**config.mk**
```make
export PLATFORM = asap7
export DESIGN_NAME = peripheral_result_sink
export DESIGN_NICKNAME = d
export VERILOG_FILES = /design/src/rtl/peripheral_result_sink.sv
export SDC_FILE = /design/constraint.sdc
export NUM_CORES = 1
export LEC_CHECK = 0
export BUFFER_PORTS_ARGS = -buffer_cell BUFx2_ASAP7_75t_R
export CAP_MARGIN = 40
export CORE_MARGIN = 1
export CORE_UTILIZATION = 35
export CORNER = TC
export DETAILED_ROUTE_END_ITERATION = 8
export PLACE_DENSITY_LB_ADDON = 0.15
export SYNTH_ARGS = -nofsm -noshare
export SYNTH_HDL_FRONTEND = slang
export SYNTH_SLANG_ARGS = --single-unit
```
**constraint.sdc**
```tcl
# times in ps, capacitances in fF
create_clock -name clock -period 418 [get_ports clock]
set_clock_uncertainty 10 [all_clocks]
set_input_delay 20.9 -clock clock [delete_from_list [all_inputs] [get_ports clock]]
set_output_delay 20.9 -clock clock [all_outputs]
set_load 1 [all_outputs]
```
**src/rtl/peripheral_result_sink.sv**
```systemverilog
// peripheral_result_sink
// Peripheral-side endpoint of the core's to_peripheral/from_peripheral interface.
// Result words from the core are buffered in a FIFO and drained to a host
// over a valid/ready handshake. Every core event is answered on
// from_peripheral one cycle later. Host messages are forwarded to the core
// in cycles where the core is not raising an event.
// Optional feature macro: PERIPH_TIMESTAMP_EN. It adds a free-running cycle
// counter, a timestamp per FIFO entry, and the host_timestamp output.
module peripheral_result_sink #(
    parameter int CORE       = 0,
    parameter int DATA_WIDTH = 32,
    parameter int FIFO_DEPTH = 8
) (
    input  logic                  clock,
    input  logic                  reset,
    input  logic [1:0]            core_code,
    input  logic [DATA_WIDTH-1:0] core_data,
    input  logic                  core_valid,
    output logic [1:0]            from_peripheral,
    output logic [DATA_WIDTH-1:0] from_peripheral_data,
    output logic                  from_peripheral_valid,
    output logic [DATA_WIDTH-1:0] host_data,
    output logic                  host_valid,
    input  logic                  host_ready,
    input  logic [DATA_WIDTH-1:0] host_msg_data,
    input  logic                  host_msg_valid,
    output logic                  host_msg_ready,
    output logic                  overflow,
    output logic [15:0]           drop_count
`ifdef PERIPH_TIMESTAMP_EN
    ,
    output logic [31:0]           host_timestamp
`endif
);

    localparam int AW = $clog2(FIFO_DEPTH);
    localparam logic [AW:0] DEPTH_C = (AW + 1)'(FIFO_DEPTH);
    localparam logic [DATA_WIDTH-1:0] ALL_ONES = {DATA_WIDTH{1'b1}};

    typedef enum logic [1:0] {
        RSP_IDLE = 2'b00,
        RSP_ACK  = 2'b01,
        RSP_NACK = 2'b10,
        RSP_MSG  = 2'b11
    } rsp_e;

    // Reject configurations the pointer arithmetic cannot support.
    if (FIFO_DEPTH < 2 || (FIFO_DEPTH & (FIFO_DEPTH - 1)) != 0 || CORE < 0) begin : g_bad_cfg
        $error("peripheral_result_sink: FIFO_DEPTH must be a power of 2 >= 2 and CORE >= 0");
    end

    logic [DATA_WIDTH-1:0] mem_r [FIFO_DEPTH];
    logic [AW-1:0]         wr_ptr_r;
    logic [AW-1:0]         rd_ptr_r;
    logic [AW:0]           count_r;
    logic [AW:0]           count_next_s;
    logic                  full_s;
    logic                  pop_s;
    logic                  push_s;
    logic                  is_result_s;
    logic [15:0]           drop_sat_s;
    logic [DATA_WIDTH-1:0] ack_payload_s;

    rsp_e                  rsp_code_r;
    logic                  rsp_valid_r;
    logic [DATA_WIDTH-1:0] rsp_data_r;
    logic                  overflow_r;
    logic [15:0]           drop_count_r;

    rsp_e                  rsp_code_next_s;
    logic                  rsp_valid_next_s;
    logic [DATA_WIDTH-1:0] rsp_data_next_s;
    logic                  overflow_next_s;
    logic [15:0]           drop_count_next_s;

`ifdef PERIPH_TIMESTAMP_EN
    logic [31:0] ts_r;
    logic [31:0] ts_mem_r [FIFO_DEPTH];

    // Free-running cycle counter used to stamp each pushed entry.
    always_ff @(posedge clock) begin
        if (reset) begin
            ts_r <= 32'd0;
        end else begin
            ts_r <= ts_r + 32'd1;
        end
    end

    // Timestamp storage alongside the data words.
    always_ff @(posedge clock) begin
        if (!reset && push_s) begin
            ts_mem_r[wr_ptr_r] <= ts_r;
        end
    end

    assign ack_payload_s  = DATA_WIDTH'(ts_r);
    assign host_timestamp = host_valid ? ts_mem_r[rd_ptr_r] : 32'd0;
`else
    assign ack_payload_s  = DATA_WIDTH'(count_next_s);
`endif

    // FIFO push/pop decisions and the resulting occupancy.
    always_comb begin
        full_s      = (count_r == DEPTH_C);
        pop_s       = (count_r != {(AW + 1){1'b0}}) && host_ready;
        is_result_s = core_valid && (core_code == 2'b00);
        push_s      = is_result_s && (!full_s || pop_s);
        drop_sat_s  = (drop_count_r == 16'hFFFF) ? 16'hFFFF : (drop_count_r + 16'd1);
        case ({push_s, pop_s})
            2'b10:   count_next_s = count_r + (AW + 1)'(1);
            2'b01:   count_next_s = count_r - (AW + 1)'(1);
            default: count_next_s = count_r;
        endcase
    end

    // Response selection: core events always take the slot over host messages.
    always_comb begin
        rsp_code_next_s   = RSP_IDLE;
        rsp_valid_next_s  = 1'b0;
        rsp_data_next_s   = rsp_data_r;
        overflow_next_s   = overflow_r;
        drop_count_next_s = drop_count_r;
        if (core_valid) begin
            rsp_valid_next_s = 1'b1;
            if (core_code != 2'b00) begin
                rsp_code_next_s = RSP_NACK;
                rsp_data_next_s = ALL_ONES;
            end else if (push_s) begin
                rsp_code_next_s = RSP_ACK;
                rsp_data_next_s = ack_payload_s;
            end else begin
                rsp_code_next_s   = RSP_NACK;
                rsp_data_next_s   = DATA_WIDTH'(drop_sat_s);
                drop_count_next_s = drop_sat_s;
                overflow_next_s   = 1'b1;
            end
        end else if (host_msg_valid) begin
            rsp_code_next_s  = RSP_MSG;
            rsp_valid_next_s = 1'b1;
            rsp_data_next_s  = host_msg_data;
        end else begin
            rsp_code_next_s  = RSP_IDLE;
            rsp_valid_next_s = 1'b0;
        end
    end

    // FIFO data storage; not reset because pointers and count define validity.
    always_ff @(posedge clock) begin
        if (!reset && push_s) begin
            mem_r[wr_ptr_r] <= core_data;
        end
    end

    // FIFO pointers and occupancy.
    always_ff @(posedge clock) begin
        if (reset) begin
            wr_ptr_r <= {AW{1'b0}};
            rd_ptr_r <= {AW{1'b0}};
            count_r  <= {(AW + 1){1'b0}};
        end else begin
            if (push_s) begin
                wr_ptr_r <= wr_ptr_r + AW'(1);
            end
            if (pop_s) begin
                rd_ptr_r <= rd_ptr_r + AW'(1);
            end
            count_r <= count_next_s;
        end
    end

    // Registered response and drop bookkeeping.
    always_ff @(posedge clock) begin
        if (reset) begin
            rsp_code_r   <= RSP_IDLE;
            rsp_valid_r  <= 1'b0;
            rsp_data_r   <= {DATA_WIDTH{1'b0}};
            overflow_r   <= 1'b0;
            drop_count_r <= 16'd0;
        end else begin
            rsp_code_r   <= rsp_code_next_s;
            rsp_valid_r  <= rsp_valid_next_s;
            rsp_data_r   <= rsp_data_next_s;
            overflow_r   <= overflow_next_s;
            drop_count_r <= drop_count_next_s;
        end
    end

    assign from_peripheral       = rsp_code_r;
    assign from_peripheral_valid = rsp_valid_r;
    assign from_peripheral_data  = rsp_data_r;
    assign host_valid            = (count_r != {(AW + 1){1'b0}});
    assign host_data             = host_valid ? mem_r[rd_ptr_r] : {DATA_WIDTH{1'b0}};
    assign host_msg_ready        = !core_valid && !reset;
    assign overflow              = overflow_r;
    assign drop_count            = drop_count_r;

endmodule

```
==> results of run 1 <==
==> cell usage after synthesis (3+ instances only) <==
library cell,instances,share of area [%]
AND3x1,42,1.6
AND2x2,13,0.50
BUFx3,23,0.89
BUFx4f,10,0.52
XNOR2x2,9,0.64
BUFx12f,13,1.5
OR3x1,80,3.1
OA211x2,141,7.3
BUFx6f,7,0.45
OR5x1,7,0.36
INVx1,193,3.7
AO21x2,29,1.3
OR2x2,9,0.35
OA21x2,238,11
OR4x1,8,0.36
OAI21x1,9,0.47
AO32x1,3,0.16
BUFx2,80,2.6
AOI211x1,8,0.62
AOI221x1,7,0.63
NAND2x1,373,14
AND4x1,3,0.14
OAI22x1,17,1.1
DFFHQNx1,321,41
AOI21x1,10,0.52
NOR2x1,61,2.4
AO21x1,25,0.97
==> per-stage QoR <==
stage / instances / hold WS [ps]
finish: 2352 / 4.49
global route: 2352 / 1.36
CTS: 2349 / 0.189
detailed placement: 2038 / 35.6
global placement: 2038 / 35.3
floorplan: 1754 / 17.7
==> worst paths after layout <==
kind	start	end	slack, ps
worst max register to register	count_r[1]$_SDFF_PP0_	from_peripheral_data[1]$_SDFFE_PP0P_	15
worst max-delay path	register	host_data[25]	11
worst min register to register	mem_r[3][23]$_DFFE_PP_	mem_r[3][23]$_DFFE_PP_	55
worst min-delay path	core_data[23]	mem_r[5][23]$_DFFE_PP_	4
==> power by group through the flow <==
stage	sequential [uW]	clock [uW]	combinational, uW
finish	1090	745	755
global placement	1120	0	690
detailed placement	1120	0	690
global route	1090	783	798
CTS	1090	758	749
floorplan	1100	0	545
==> what timing repair did <==
item	4_1_cts	5_1_grt
resized for setup	2	7
gates cloned	0	1
setup buffers	1	2
setup endpoints to repair	11	32
pin swaps	0	32
hold buffers	275	0
hold endpoints to repair	295	0
==> registers in the layout (all words and copies together) (netlist names), named ones only <==
signal                 cells
mem_r                    256
from_peripheral_data      32
drop_count                16
count_r                    4
rd_ptr_r                   3
wr_ptr_r                   3
from_peripheral            2
from_peripheral_valid      1
overflow                   1
==> cells by family after synthesis <==
logic type | after synthesis | share of synthesized area [%]
flip-flops | 321 | 41.5
buffers and inverters | 327 | 9.73
XOR/XNOR | 13 | 0.937
adder cells (fa/ha/maj) | 1 | 0.0905
AO/OA/AOI/OAI | 492 | 24.2
AND/OR/NAND/NOR | 600 | 23.6
==> metal layers <==
layer / vias up / GRT usage (%) / share of wire [%]
M5: 0 / 1.31 / 2.1
M2: 8874 / 18.8 / 43
M7: - / 0 / 0
M3: 570 / 16.2 / 48
M1: 6502 / - / -
M4: 106 / 1.96 / 6.7
M6: 0 / 0 / 0
==> cell type report <==
| type | count | area share, % |
|---|---|---|
| clock buffers | 34 | 3.18 |
| clock inverters | 1 | 0.0387 |
| inverters | 194 | 3.24 |
| multi-input cells | 1106 | 41.8 |
| flip-flops and latches | 321 | 35.6 |
| well taps | 233 | 2.58 |
| repair buffers | 463 | 13.6 |
==> worst min-delay path, delay by kind of cell <==
kind / cells / cell delay (ps)
AOI/OAI and AO/OA: 1 / 26
buffers and inverters: 4 / 73
==> impl_metrics.env, run 1 <==
export IMPL_wl_m2_mm=2.18
export IMPL_cp_num_cells=6
export IMPL_ff_latch_area_um2=93.6
export IMPL_insertion_delay_ps=91
export IMPL_die_height_um=27.4
export IMPL_max_cap_violations=0
export IMPL_vias_per_cell=6.82
export IMPL_finalMaxSlewViolations=0
export IMPL_crit_family="flip-flops"
export IMPL_timing_final_crit_share_pct=97.3
export IMPL_syn_area_um2=226
export IMPL_place_ws_ps=58.4
export IMPL_dr_wl_m4_um=337
export IMPL_place_congestion=0.555
export IMPL_ys_async_sr_fraction_pct=0
export IMPL_drc_errors=0
export IMPL_syn_avg_cell_area_um2=0.129
export IMPL_diodes=0
export IMPL_crit_type="reg2out"
export IMPL_io_buffers=156
export IMPL_max_freq_ghz=2.46
export IMPL_synth_ff_type="DFFHQNx1"
export IMPL_dr_first_iter_drc_count=297
export IMPL_route_vias_total=16100
export IMPL_die_area_um2=750
export IMPL_multi_input_area_um2=110
export IMPL_yosysSeqAreaShare_pct=41.5
export IMPL_p_leak_uw=0.254
export IMPL_setup_viol=0
export IMPL_power_frac_comb_pct=29.2
export IMPL_setup_slack_ps=11.1
export IMPL_setup_tns_ps=0
export IMPL_ys_warn_count=1
export IMPL_cts_max_level=1
export IMPL_hold_viol=0
export IMPL_power_density_nw_per_um2=9820
export IMPL_postSynthNetCount=1826
export IMPL_crit_slowest_cell="DFFHQNx3"
export IMPL_cp_arrival_ps=376
export IMPL_grt_total_usage_pct=7.88
export IMPL_routed_wl_mm=5.04
export IMPL_final_nets=2178
export IMPL_start_util_pct=35.5
export IMPL_rows=93
export IMPL_final_common_cell="BUFx2"
export IMPL_fin_util_pct=41.4
export IMPL_cp_end_kind="output port"
export IMPL_mostFrequentLayoutCells="BUFx2, NAND2x1, DFFHQNx1"
export IMPL_start_kind="register"
export IMPL_root_buffer="BUFx8"
export IMPL_pwr_share_seq_pct=42.0
export IMPL_ant_nets=0
export IMPL_path_buf_inv=3
export IMPL_wl_m3_mm=2.41
export IMPL_grt_pass1_vias=15200
export IMPL_slew_headroom_pct=31.1
export IMPL_p_sw_uw=737
export IMPL_period_needed_ps=407
export IMPL_crit_chain="BUFx3 > BUFx10 > OA211x2 > OR3x1 > AND3x1 > BUFx2"
export IMPL_worst_ep_required_time_ps=387
export IMPL_die_w_um=27.4
export IMPL_place_area_um2=234
export IMPL_drt_pass1_iter_count=4
export IMPL_power_uw=2590
export IMPL_core_area_um2=636
export IMPL_ys_types=39
export IMPL_ir_worst_vdd_mv=3.62
export IMPL_p_int_uw=1850
export IMPL_drive_gt1_share_pct=44.7
export IMPL_cts_buffer_depth=3
export IMPL_numCtsBuffers=20
export IMPL_cp_max_fo=48
export IMPL_worst_pin_slew_ps=221
export IMPL_grt_pass1_wl_mm=7.84
export IMPL_grt_max_degree=102
export IMPL_rsz0062_at_grt="no"
export IMPL_clkTransAtPathRegs_ps=18
export IMPL_hold_path_class="in2reg"
export IMPL_worst_r2r_path_depth=10
export IMPL_area_growth_syn_to_layout_pct=16.7
export IMPL_overflow=0
export IMPL_final_area_um2=263
export IMPL_cts_tree="done"
export IMPL_wl_per_cell_um=2.14
export IMPL_status="completed"
export IMPL_power_frac_clock_pct=28.8
export IMPL_max_stage_delay_ps=86
export IMPL_fillers=3174
export IMPL_cts_sinks=321
export IMPL_p_sw_share_pct=28.5
export IMPL_io_pins=157
export IMPL_hpwl_mm=2.90
export IMPL_ys_ff_latch=321
export IMPL_hold_depth=5
export IMPL_synthCells=1754
Power figures use the tool's default switching activity.
==> inputs of run 2 (changes only) <==
--- a/config.mk
+++ b/config.mk
@@ -8,3 +8,3 @@
 export BUFFER_PORTS_ARGS = -buffer_cell BUFx2_ASAP7_75t_R
-export CAP_MARGIN = 40
+export CAP_MARGIN = 20
 export CORE_MARGIN = 1
==> constraint.sdc (replaced) <==
# times in ps, capacitances in fF
create_clock -name clock -period 418 [get_ports clock]
set_clock_uncertainty 10 [all_clocks]
set_input_delay 0 -clock clock [delete_from_list [all_inputs] [get_ports clock]]
set_output_delay 0 -clock clock [all_outputs]
set_load 1 [all_outputs]
==> impl_metrics.env, run 2 (synthesis results as in run 1) <==
export IMPL_status="complete, but fails checks"
export IMPL_violations="negative hold slack"
export IMPL_crit_family="flip-flops"
export IMPL_grt_total_usage_pct=8.05
export IMPL_rsz0062_at_grt="no"
export IMPL_pwr_share_seq_pct=42.4
export IMPL_max_stage_delay_ps=92
export IMPL_worst_pin_slew_ps=228
export IMPL_max_cap_violations=0
export IMPL_drc_errors=0
export IMPL_start_util_pct=35.5
export IMPL_die_w_um=27.4
export IMPL_cp_num_cells=5
export IMPL_setup_viol=0
export IMPL_finalMaxSlewViolations=0
export IMPL_die_area_um2=750
export IMPL_route_vias_total=16500
export IMPL_dpl_cell_count=2040
export IMPL_start_kind="register"
export IMPL_worst_ep_required_time_ps=408
export IMPL_p_sw_uw=745
export IMPL_cts_setup_buffers=0
export IMPL_fillers=3226
export IMPL_final_common_cell="BUFx2"
export IMPL_grt_pass1_wl_mm=8.02
export IMPL_dr_first_iter_drc_count=362
export IMPL_vias_per_cell=6.75
export IMPL_fin_cells=2439
export IMPL_ir_worst_vdd_mv=4.47
export IMPL_clkTransAtPathRegs_ps=23
export IMPL_cp_end_kind="output port"
export IMPL_rr_startpoint="count_r[2]$_SDFF_PP0_"
export IMPL_root_buffer="BUFx8"
export IMPL_power_frac_clock_pct=28.6
export IMPL_hpwl_mm=2.97
export IMPL_rows=93
export IMPL_crit_chain="BUFx6f > OA211x2 > OR3x1 > AND3x1 > BUFx2"
export IMPL_worst_r2r_path_depth=10
export IMPL_wl_per_cell_um=2.09
export IMPL_crit_type="reg2out"
export IMPL_ff_latch_area_um2=93.7
export IMPL_crit_slowest_cell="DFFHQNx3"
export IMPL_p_leak_uw=0.259
export IMPL_setup_slack_ps=15.5
export IMPL_hold_depth=6
export IMPL_power_frac_comb_pct=29.0
export IMPL_max_freq_ghz=2.48
export IMPL_mostFrequentLayoutCells="BUFx2, NAND2x1, DFFHQNx1"
export IMPL_largest_register="mem_r"
export IMPL_ant_nets=0
export IMPL_cp_max_fo=67
export IMPL_diodes=0
export IMPL_final_nets=2264
export IMPL_slew_headroom_pct=28.7
export IMPL_timing_rr_end="from_peripheral_data[1]$_SDFFE_PP0P_"
export IMPL_drt_pass1_iter_count=4
export IMPL_area_growth_syn_to_layout_pct=19.3
export IMPL_place_congestion=0.556
export IMPL_hold_start="core_data[14]"
export IMPL_period_needed_ps=402
export IMPL_cts_sinks=321
export IMPL_core_area_um2=636
export IMPL_routed_wl_mm=5.10
export IMPL_insertion_delay_ps=93
export IMPL_p_sw_share_pct=29.0
export IMPL_cts_max_level=1
export IMPL_path_buf_inv=2
export IMPL_grt_max_degree=74
export IMPL_min_to="mem_r[6][14]$_DFFE_PP_"
export IMPL_die_height_um=27.4
export IMPL_place_ws_ps=58.7
export IMPL_io_buffers=156
export IMPL_numCtsBuffers=20
export IMPL_drive_gt1_share_pct=47.0
export IMPL_p_int_uw=1820
export IMPL_multi_input_area_um2=110
export IMPL_timing_final_crit_share_pct=96.3
export IMPL_holdWs_ps=-0.142
export IMPL_cts_tree="done"
export IMPL_cp_arrival_ps=392
export IMPL_largest_register_ffs=256
export IMPL_power_density_nw_per_um2=9540
export IMPL_hold_viol=1
export IMPL_setup_tns_ps=0
export IMPL_hold_path_class="in2reg"
export IMPL_power_uw=2570
export IMPL_r2r_slack_ps=24
export IMPL_grt_pass1_vias=15500
export IMPL_io_pins=157
export IMPL_overflow=0
export IMPL_cts_buffer_depth=3
[run 2: metal layers]
layer,vias up,track usage [%],wire [um]
M5,0,1.50,120
M2,9083,19.4,2230
M3,598,16.2,2400
M7,-,0,0
M6,0,0,0
M1,6676,-,-
M4,118,2.00,355
[run 2: tightest hold or removal path, stage by stage]
cell and delay (ps):
BUFx2 15, BUFx2 17, BUFx2 17, BUFx2 17, BUFx2 25, OA21x2 26
[run 2: metrics by stage]
stage	area (um^2)	utilization [%]
2_1_floorplan	226	-
3_3_place_gp	234	36.8
3_5_place_dp	234	36.8
4_1_cts	269	42.3
5_1_grt	269	42.3
6_report	269	42.3
[run 2: worst max path at each step]
stage                     startpoint                                   end  slack (ps)
2_1_floorplan  count_r[1]$_SDFF_PP0_  from_peripheral_data[1]$_SDFFE_PP0P_          77
3_3_place_gp   count_r[1]$_SDFF_PP0_  from_peripheral_data[1]$_SDFFE_PP0P_          64
3_5_place_dp   count_r[1]$_SDFF_PP0_  from_peripheral_data[1]$_SDFFE_PP0P_          59
4_1_cts        count_r[1]$_SDFF_PP0_                         host_data[21]           3
5_1_grt                     register                          host_data[8]           4
6_report                    register                          host_data[8]          16
[run 2: power by group through the flow]
stage | logic [uW] | registers, uW | clock network [uW]
finish | 745 | 1090 | 735
global route | 789 | 1090 | 774
CTS | 753 | 1090 | 747
detailed placement | 688 | 1120 | 0
global placement | 688 | 1120 | 0
floorplan | 545 | 1100 | 0
[run 2: layout make-up]
cell class                      instances  share of cell area (%)
Timing Repair Buffer                  549                    15.4
Multi-Input combinational cell       1106                    40.9
Tap cell                              233                    2.52
Sequential cell                       321                    34.8
Clock inverter                          6                   0.282
Clock buffer                           30                    2.90
Inverter                              194                    3.18
[run 2: repair_timing]
| item | CTS | global route |
|---|---|---|
| endpoints found under the setup margin | 0 | 23 |
| hold endpoints to repair | 308 | 1 |
| hold buffers | 362 | 1 |
| gates resized for setup | 0 | 2 |
==> inputs of run 3 (changes only) <==
ABC_AREA = 1   (was unset)
clock period = 395 ps   (was 418 ps; I/O delays follow)
==> impl_metrics.env, run 3 <==
export IMPL_drive_gt1_share_pct=40.9
export IMPL_clkTransAtPathRegs_ps=17
export IMPL_path_buf_inv=3
export IMPL_overflow=0
export IMPL_cts_max_level=1
export IMPL_grt_total_usage_pct=8.41
export IMPL_crit_type="reg2out"
export IMPL_die_w_um=26.9
export IMPL_vias_per_cell=7.02
export IMPL_insertion_delay_ps=90
export IMPL_core_area_um2=618
export IMPL_syn_avg_cell_area_um2=0.134
export IMPL_ys_async_sr_fraction_pct=0
export IMPL_hold_viol=0
export IMPL_die_height_um=26.9
export IMPL_die_area_um2=726
export IMPL_cts_buffer_depth=3
export IMPL_postSynthNetCount=1701
export IMPL_largest_register="mem_r"
export IMPL_mostFrequentLayoutCells="BUFx2, AO21x1, DFFHQNx1"
export IMPL_root_buffer="BUFx8"
export IMPL_slew_headroom_pct=50.8
export IMPL_power_uw=2650
export IMPL_yosysTopAreaCell="DFFHQNx1"
export IMPL_dr_wl_m4_um=317
export IMPL_hold_path_class="in2reg"
export IMPL_cpMostUsedCell="AO21x1"
export IMPL_ys_warn_count=1
export IMPL_timing_final_crit_share_pct=96.2
export IMPL_max_stage_delay_ps=89
export IMPL_max_freq_ghz=2.63
export IMPL_routed_top_layer="M5"
export IMPL_ys_types=32
export IMPL_cp_max_fo=64
export IMPL_syn_area_um2=218
export IMPL_rows=92
export IMPL_cp_end_kind="output port"
export IMPL_hpwl_mm=2.91
export IMPL_grt_pass1_wl_mm=7.99
export IMPL_wl_per_cell_um=2.34
export IMPL_cp_arrival_ps=370
export IMPL_cts_tree="done"
export IMPL_fillers=3104
export IMPL_power_density_nw_per_um2=10200
export IMPL_yosysSeqAreaShare_pct=43.0
export IMPL_numCtsBuffers=20
export IMPL_io_pins=157
export IMPL_crit_slowest_cell="DFFHQNx3"
export IMPL_period_needed_ps=380
export IMPL_route_vias_total=16000
export IMPL_rsz0062_at_grt="no"
export IMPL_crit_chain="BUFx3 > BUFx16f > AO21x1 > AO21x1 > AOI21x1 > BUFx2"
export IMPL_p_leak_uw=0.251
export IMPL_grt_max_degree=129
export IMPL_place_congestion=0.544
export IMPL_routed_wl_mm=5.31
export IMPL_worst_ep_required_time_ps=385
export IMPL_finalMaxSlewViolations=0
export IMPL_fin_cells=2273
export IMPL_area_growth_syn_to_layout_pct=19.1
export IMPL_drt_pass1_iter_count=4
export IMPL_status="completed"
export IMPL_final_common_cell="BUFx2"
export IMPL_start_util_pct=35.2
export IMPL_dpl_cell_count=1879
export IMPL_cts_sinks=321
export IMPL_netlist_area_leader_share_pct=43.0
export IMPL_final_area_um2=259
export IMPL_synth_most_common_cell="AO21x1"
export IMPL_ant_nets=0
export IMPL_io_buffers=156
export IMPL_ys_ff_latch=321
export IMPL_crit_family="flip-flops"
export IMPL_wl_m2_mm=2.33
export IMPL_drc_errors=0
export IMPL_setup_tns_ps=0
export IMPL_dr_first_iter_drc_count=253
export IMPL_setup_viol=0
export IMPL_diodes=0
export IMPL_max_cap_violations=0
export IMPL_place_area_um2=224
export IMPL_start_kind="register"
export IMPL_synth_ff_type="DFFHQNx1"
export IMPL_final_nets=2149
export IMPL_wl_m3_mm=2.55
export IMPL_worst_pin_slew_ps=157
export IMPL_synthTopCellsByArea="DFFHQNx1, AO21x1, NOR2x1"
export IMPL_yosys_top_cells_count="AO21x1, DFFHQNx1, NOR2x1, AO21x2, AOI21x1"
export IMPL_grt_pass1_vias=15200
export IMPL_largest_register_ffs=256
export IMPL_synthCells=1629
export IMPL_ir_worst_vdd_mv=4.16
## run 3: cell types whose count changed after synthesis, moves of 63 or more
cell     delta
AO21x2    +195
NOR2x1    +216
NAND2x1   -348
INVx1     -122
OR3x1      -79
AOI21x1    +63
OA21x2    -230
AO21x1    +377
OA211x2   -140
## run 3: metrics by stage
step	utilization (%)	setup WS [ps]	hold slack (ps)
after CTS	41.7	1.38	0.0371
after global routing	41.9	1.91	0.317
after floorplan	-	54.4	-1.80
after global placement	36.2	50.1	18.5
final	41.9	15.1	3.39
after detailed placement	36.2	46.7	18.6
## run 3: routing by layer
layer	up-vias	GRT usage [%]
M3	632	17.4
M1	6394	-
M5	0	1.42
M6	0	0
M7	-	0
M2	8772	20.3
M4	152	1.56
## run 3: final timing paths
check,start,to,slack (ps),depth (start not counted)
worst max register to register,count_r[0]$_SDFF_PP0_,from_peripheral_data[2]$_SDFFE_PP0P_,19,12
worst min-delay path,core_data[30],mem_r[3][30]$_DFFE_PP_,3,6
worst max-delay path,register,host_data[28],15,6
worst min register to register,drop_count[3]$_SDFFE_PP0P_,drop_count[3]$_SDFFE_PP0P_,52,1
## run 3: worst register-to-register path: stages, from the launching register on
cell and delay (ps):
DFFHQNx1 80, NAND2x1 25, OAI21x1 31, NOR2x2 25
INVx3 18, FAx1 22, XOR2x2 41, NAND2x1 10
XOR2x2 36, OAI21x1 10, BUFx2 23, AOI21x1 11
BUFx2 23
## run 3: final cells by class
type / instances / area (um^2) / area share [%]
Tap cell: 184 / 5.37 / 2.07
Multi-Input combinational cell: 1108 / 106 / 40.9
Inverter: 75 / 3.53 / 1.36
Timing Repair Buffer: 550 / 42.6 / 16.4
Sequential cell: 321 / 93.6 / 36.1
Clock inverter: 3 / 0.219 / 0.0843
Clock buffer: 31 / 7.87 / 3.04
Timing Repair inverter: 1 / 0.0875 / 0.0337
## run 3: logic make-up (layout without fill, tap and decap cells)
group | count (synthesis) | in the layout | share of synthesized area [%]
flops | 321 | 321 | 43.0
buf+inv | 200 | 660 | 8.30
compound gates | 750 | 750 | 33.5
simple gates | 346 | 346 | 14.3
xor+xnor | 11 | 11 | 0.810
fa+ha+maj | 1 | 1 | 0.0938
## run 3: what timing repair did
item,CTS,global route
gates cloned,0,3
hold buffers,352,2
pin swaps,0,1
setup buffers,0,3
resized for setup,5,11
endpoints found under the hold margin,321,4
setup endpoints to repair,23,25
## run 3: power breakdown
part	leakage, uW	switching, uW	internal [uW]
Clock	0.0123	352	415
Sequential	0.0701	54.0	1080
Combinational	0.169	364	385
